===== config.mk =====
export PLATFORM = asap7
export DESIGN_NAME = sha256_padder
export DESIGN_NICKNAME = d
export VERILOG_FILES = /design/src/rtl/sha256_pkg.sv /design/src/rtl/sha256_pad_insert.sv /design/src/rtl/sha256_padder.sv
export SDC_FILE = /design/constraint.sdc
export NUM_CORES = 2
export LEC_CHECK = 0
export BUFFER_PORTS_ARGS = -buffer_cell BUFx4_ASAP7_75t_R
export CAP_MARGIN = 20
export CORE_ASPECT_RATIO = 2
export CORE_MARGIN = 0.75
export CORE_UTILIZATION = 39
export CORNER = TC
export DETAILED_ROUTE_END_ITERATION = 7
export GPL_TIMING_DRIVEN = 0
export SYNTH_ARGS = -nofsm -noshare
export SYNTH_HDL_FRONTEND = slang
export SYNTH_HIERARCHICAL = 1
export SYNTH_MINIMUM_KEEP_SIZE = 0
export SYNTH_SLANG_ARGS = --single-unit

===== constraint.sdc =====
# times in ps, capacitances in fF
create_clock -name clk -period 330 [get_ports clk]
set_input_delay 16.5 -clock clk [delete_from_list [all_inputs] [get_ports clk]]
set_output_delay 16.5 -clock clk [all_outputs]
set_load 3 [all_outputs]

===== src/rtl/sha256_pkg.sv =====
// sha256_pkg: constants and FSM encoding shared by the SHA-256 front end.
package sha256_pkg;

  localparam int         BLOCK_W     = 512;
  localparam int         BLOCK_BYTES = BLOCK_W / 8;
  localparam int         LEN_OFF     = 56;
  localparam logic [7:0] PAD_BYTE    = 8'h80;

  typedef enum logic [1:0] {
    FILL  = 2'd0,
    PAD   = 2'd1,
    ISSUE = 2'd2,
    WAIT  = 2'd3
  } pad_state_e;

endpackage


===== src/rtl/sha256_pad_insert.sv =====
// sha256_pad_insert: combinational pad-marker insertion and length append.
module sha256_pad_insert
  import sha256_pkg::*;
(
  input  logic [BLOCK_W-1:0] buf_i,
  input  logic [6:0]         p_i,
  input  logic [63:0]        bitcnt_i,
  input  logic               len_en_i,
  output logic [BLOCK_W-1:0] blk_o
);

  // Keep bytes before p, place the marker at p, zero the rest, then overlay
  // the big-endian bit count. A p of 64 passes the buffer through untouched.
  always_comb begin
    blk_o = '0;
    for (int unsigned i = 0; i < BLOCK_BYTES; i++) begin
      if (i < {25'd0, p_i}) begin
        blk_o[BLOCK_W-1-8*i -: 8] = buf_i[BLOCK_W-1-8*i -: 8];
      end else if (i == {25'd0, p_i}) begin
        blk_o[BLOCK_W-1-8*i -: 8] = PAD_BYTE;
      end
    end
    if (len_en_i) begin
      blk_o[BLOCK_W-8*LEN_OFF-1:0] = bitcnt_i;
    end
  end

endmodule


===== src/rtl/sha256_padder.sv =====
// sha256_padder: packs a 32-bit word stream into padded 512-bit SHA-256 blocks.
module sha256_padder
  import sha256_pkg::*;
(
  input  logic               clk,
  input  logic               rst_n,
  input  logic [31:0]        in_data,
  input  logic               in_valid,
  input  logic               in_last,
  input  logic [2:0]         in_bytes,
  output logic               in_ready,
  output logic [BLOCK_W-1:0] M_out,
  output logic               blk_valid,
  output logic               blk_first,
  output logic               blk_last,
  input  logic               core_done
);

  pad_state_e         state_q, state_d;
  logic               rdy_q;
  logic [3:0]         wptr_q, wptr_d;
  logic [63:0]        bitcnt_q, bitcnt_d;
  logic [BLOCK_W-1:0] buf_q, buf_d;
  logic [BLOCK_W-1:0] mout_q, mout_d;
  logic [BLOCK_W-1:0] pad_blk;
  logic [6:0]         p_q, p_d;
  logic               final_q, final_d;
  logic               lenonly_q, lenonly_d;
  logic               pend_q, pend_d;
  logic               first_q, first_d;
  logic               last_q, last_d;
  logic               accept;
  logic               len_en;
  logic [2:0]         nbytes;

  assign in_ready  = rdy_q && (state_q == FILL);
  assign accept    = in_valid && in_ready;
  assign nbytes    = (in_bytes > 3'd4) ? 3'd4 : in_bytes;
  assign len_en    = final_q && (lenonly_q || (p_q < 7'(LEN_OFF)));
  assign M_out     = mout_q;
  assign blk_valid = (state_q == ISSUE);
  assign blk_first = first_q;
  assign blk_last  = last_q;

  sha256_pad_insert u_pad_insert (
    .buf_i    (buf_q),
    .p_i      (p_q),
    .bitcnt_i (bitcnt_q),
    .len_en_i (len_en),
    .blk_o    (pad_blk)
  );

  // Next-state logic for the fill / pad / issue / wait sequence.
  // A full non-final block also passes through PAD (p=64, no length) so that
  // every word-completed block sees the same two-cycle latency.
  always_comb begin
    state_d   = state_q;
    wptr_d    = wptr_q;
    bitcnt_d  = bitcnt_q;
    buf_d     = buf_q;
    mout_d    = mout_q;
    p_d       = p_q;
    final_d   = final_q;
    lenonly_d = lenonly_q;
    pend_d    = pend_q;
    first_d   = first_q;
    last_d    = last_q;
    case (state_q)
      FILL: begin
        if (accept) begin
          buf_d[{4'd15 - wptr_q, 5'd0} +: 32] = in_data;
          wptr_d = wptr_q + 4'd1;
          if (in_last) begin
            bitcnt_d  = bitcnt_q + {58'd0, nbytes, 3'd0};
            p_d       = {1'b0, wptr_q, 2'b00} + {4'd0, nbytes};
            final_d   = 1'b1;
            lenonly_d = 1'b0;
            state_d   = PAD;
          end else begin
            bitcnt_d = bitcnt_q + 64'd32;
            if (wptr_q == 4'd15) begin
              p_d       = 7'd64;
              final_d   = 1'b0;
              lenonly_d = 1'b0;
              state_d   = PAD;
            end
          end
        end
      end
      PAD: begin
        mout_d  = pad_blk;
        last_d  = len_en;
        pend_d  = final_q && !len_en;
        if (final_q && !len_en) begin
          // Marker already placed (p in 56..63): follow with a length-only
          // block; message filled the block (p=64): follow with marker+length.
          lenonly_d = (p_q != 7'd64);
          p_d       = (p_q == 7'd64) ? 7'd0 : 7'd64;
        end
        state_d = ISSUE;
      end
      ISSUE: begin
        state_d = WAIT;
      end
      WAIT: begin
        if (core_done) begin
          buf_d   = '0;
          first_d = last_q;
          if (pend_q) begin
            pend_d  = 1'b0;
            state_d = PAD;
          end else begin
            wptr_d    = '0;
            final_d   = 1'b0;
            lenonly_d = 1'b0;
            p_d       = '0;
            if (last_q) begin
              bitcnt_d = '0;
            end
            state_d = FILL;
          end
        end
      end
      default: state_d = FILL;
    endcase
  end

  // State and datapath registers with asynchronous active-low reset.
  always_ff @(posedge clk or negedge rst_n) begin
    if (!rst_n) begin
      state_q   <= FILL;
      rdy_q     <= 1'b0;
      wptr_q    <= '0;
      bitcnt_q  <= '0;
      buf_q     <= '0;
      mout_q    <= '0;
      p_q       <= '0;
      final_q   <= 1'b0;
      lenonly_q <= 1'b0;
      pend_q    <= 1'b0;
      first_q   <= 1'b1;
      last_q    <= 1'b0;
    end else begin
      state_q   <= state_d;
      rdy_q     <= 1'b1;
      wptr_q    <= wptr_d;
      bitcnt_q  <= bitcnt_d;
      buf_q     <= buf_d;
      mout_q    <= mout_d;
      p_q       <= p_d;
      final_q   <= final_d;
      lenonly_q <= lenonly_d;
      pend_q    <= pend_d;
      first_q   <= first_d;
      last_q    <= last_d;
    end
  end

endmodule


==> results.cfg <==
[drt]
via_per_inst = 7.75
ant_nets = 0
wl_m4_mm = 3.57
drt_iter0_drc = 1499
wl_m2_mm = 8.17
drc = 0
m3_length_mm = 15.0
detail_route.wl_per_cell_um = 3.49
firstDrtPassIters = 4
wl_mm = 28.4
vias = 63100

[die]
row_count = 232
die_x_um = 32.9
coreArea_um2 = 1970
ioPinCount = 556
die_h_um = 64.4
start_util_pct = 39.2
dieArea_um2 = 2120

[setup_path]
cp_cell_sequence = BUFx3, OR4x1, BUFx2, BUFx2, NAND2x1, OAI22x1
slowest_stage = NAND2x1
path_buf_inv = 3
crit_cells = 6
critPathLaunchType = flip-flop
cp_common_cell = BUFx2
worstSetupEndpointType = flip-flop
path_max_fanout = 10
reg2reg_depth = 6
worstSetupPathType = reg -> reg
crit_arrival_ps = 452
crit_family = buffers and inverters
r2r-end = buf_q[423]
crit_path_max_incr_delay_ps = 81
r2r_setup_slack_ps = -36
cp.required_ps = 417
r2r_start = wptr_q[3]

[logic_synthesis]
synth_compound_area_share_pct = 18.5
yosys_warnings = 33
synth_simple_gate_area_share_pct = 16.4
yosys.area.top_type = DFFASRHQNx1
syn_area_per_cell_um2 = 0.143
synthAdderAreaFrac_pct = 0
ys_seq_area_share_pct = 54.3
synth_xor_area_share_pct = 0.420
synthFlopType = DFFASRHQNx1
async_reset_ff_share_pct = 100
syn_area_um2 = 771
yosysUniqueCellTypes = 42
synthTopCellsByArea = DFFASRHQNx1, AO21x1, AND3x1, INVx1, AND2x2
synth_top_area_share_pct = 54.3
synth_comb_area_leader = compound AO/OA/AOI/OAI gates
ys_ff_latch = 1104
netlist_instances = 5408

[sta]
post-route-period-util_pct = 111
hold_viol_final = 0
slew_viol_final = 116
rsz0062_at_grt = true
skew_ps = 14.0
worst_slew_pin_slew_ps = 388
worst_slack_ps = -35.5
fmax_ghz = 2.74
slew_headroom_pct = -21.2
fin_crit_ps = 366
setup_viol = 742

[run_status]
status = finished, violations left
violations = max-slew violations, negative setup slack

[global_routing]
grt_pass1_vias = 52900
grt_overflow = 0
grt_use_total_pct = 15.3
grt_max_degree = 133
grt_first_pass_wirelength_mm = 37.6

[cts]
clockRootBuffer = BUFx16f
cts_tree = done
clock_sinks = 1104
cts_buffers = 53
ctsHtreeMaxLevel = 2
clkSlewWorstSetupHoldPaths_ps = 18
cts.path.max_buffers = 3
clk_latency_ps = 103

[power]
switching_share_pct = 41.1
internal-power_mw = 10.1
total_leakage_power_nw = 858
ir_drop_uv = 7750
power_mw = 17.2
clkPwrFrac_pct = 19.0
p_seq_share_pct = 29.6
netSwitchingPower_mw = 7.07
p_per_area_nw_per_um2 = 17300
combPwrFrac_pct = 51.4

[finish]
diodes = 0
fin_area_um2 = 995
syn_to_final_growth_pct = 28.9
layout-drive-gt1-share_pct = 30.3
nets = 7567
layout_common_cells = INVx1, TIEHIx1, DFFASRHQNx1
final_common_cell = INVx1

[placed_design]
place_hpwl_mm = 20.6
gp_routability_congestion = 0.644
numPortBuffers = 555
place_area_um2 = 898

[run]
maxCapViolCount = 0

[worst_hold_path]
min_path_type = in -> async
-- cells by family (layout without fill, tap and decap cells) --
family,count (synthesis),after routing
AND/OR/NAND/NOR,1411,1411
other,2,1108
flip-flops,1104,1104
buffers and inverters,1544,2591
AO/OA/AOI/OAI,1327,1331
XOR/XNOR,20,20
-- flip-flops by register name, summed over array words and instances (netlist names) --
signal,count
wptr_q,4
lenonly_q,1
p_q,7
blk_last,1
M_out,512
rdy_q,1
bitcnt_q,61
pend_q,1
state_q,2
final_q,1
blk_first,1
buf_q,512
-- how the worst max path moves through the flow --
stage / from / to / slack (ps)
2_1_floorplan: bitcnt_q[46] / bitcnt_q[61] / -13
3_3_place_gp: rst_n / blk_first / -1265
3_5_place_dp: rst_n / M_out[73] / -110
4_1_cts: bitcnt_q[18] / bitcnt_q[56] / -38
5_1_grt: bitcnt_q[18] / bitcnt_q[60] / -38
6_report: wptr_q[3] / buf_q[423] / -36
-- power by group through the flow --
stage | registers [mW] | logic (mW) | clock network, mW
after global routing | 5.15 | 9.11 | 3.38
after global placement | 5.24 | 7.65 | 0
after detailed placement | 5.22 | 7.71 | 0
after CTS | 5.11 | 8.27 | 3.27
after floorplan | 5.13 | 5.14 | 0
final | 5.10 | 8.84 | 3.27
-- layer usage --
metal  vias to the layer above  global-route usage, %  share of wire [%]
M5                           8                   5.62                6.0
M6                           2                0.00295              0.046
M7                           -                 0.0414              0.028
M4                         725                   4.65                 13
M2                       36100                   30.1                 29
M3                        5261                   33.9                 53
M1                       21000                      -                  -
-- cell usage after synthesis (3+ instances only) --
cell type	number
AND5x1	6
AND3x1	628
OA21x2	65
OAI21x1	33
DFFASRHQNx1	1104
NOR3x1	8
AND2x2	456
INVx1	1135
AO22x1	73
OR5x1	23
OR2x2	39
BUFx4f	4
AO31x2	4
OA211x2	15
BUFx3	28
AOI211x1	3
XNOR2x2	18
NOR2x1	37
AOI21x1	7
AO32x1	275
AND4x1	19
AO21x1	651
BUFx6f	10
OR4x2	3
OAI22x1	196
AND3x2	8
OR3x1	69
BUFx2	366
OR4x1	53
NAND2x1	57
-- worst register-to-register path, delay by kind of cell (launching register included) --
| kind | cells | stage delay, ps |
|---|---|---|
| AND/OR/NAND/NOR | 2 | 129 |
| flip-flops | 1 | 57 |
| buffers and inverters | 3 | 129 |
| AO/OA/AOI/OAI | 1 | 39 |
-- timing repair --
item,4_1_cts,5_1_grt
setup buffers,121,104
pin swaps,89,143
hold endpoints to repair,630,0
gates cloned,16,43
hold buffers,122,0
setup endpoints to repair,1038,1101
-- area by class of cell --
cell class / instances / area (µm²)
sequential: 1104 / 419
clock inverter: 12 / 1.43
tie: 1108 / 48.5
clock buffer: 81 / 27.3
fill: 10100 / 974
tap: 581 / 16.9
multi-input combinational: 2762 / 284
buffer: 393 / 42.1
inverter: 1136 / 50.2
timing repair buffer: 969 / 106
-- metrics by stage --
step / hold slack (ps) / setup TNS [ps] / utilization (%) / cells / worst slack [ps]
floorplan: -10.2 / -40.1 / - / 6514 / -12.9
global placement: 56.9 / -893631 / 45.4 / 7650 / -1265
detailed placement: 12.9 / -41757 / 45.6 / 7660 / -110
CTS: 0.597 / -2690 / 48.9 / 8010 / -37.8
global route: 8.53 / -11710 / 50.5 / 8146 / -38.0
finish: 12.6 / -10446 / 50.5 / 8146 / -35.5
Note: power is estimated with default switching activity, not from simulation.
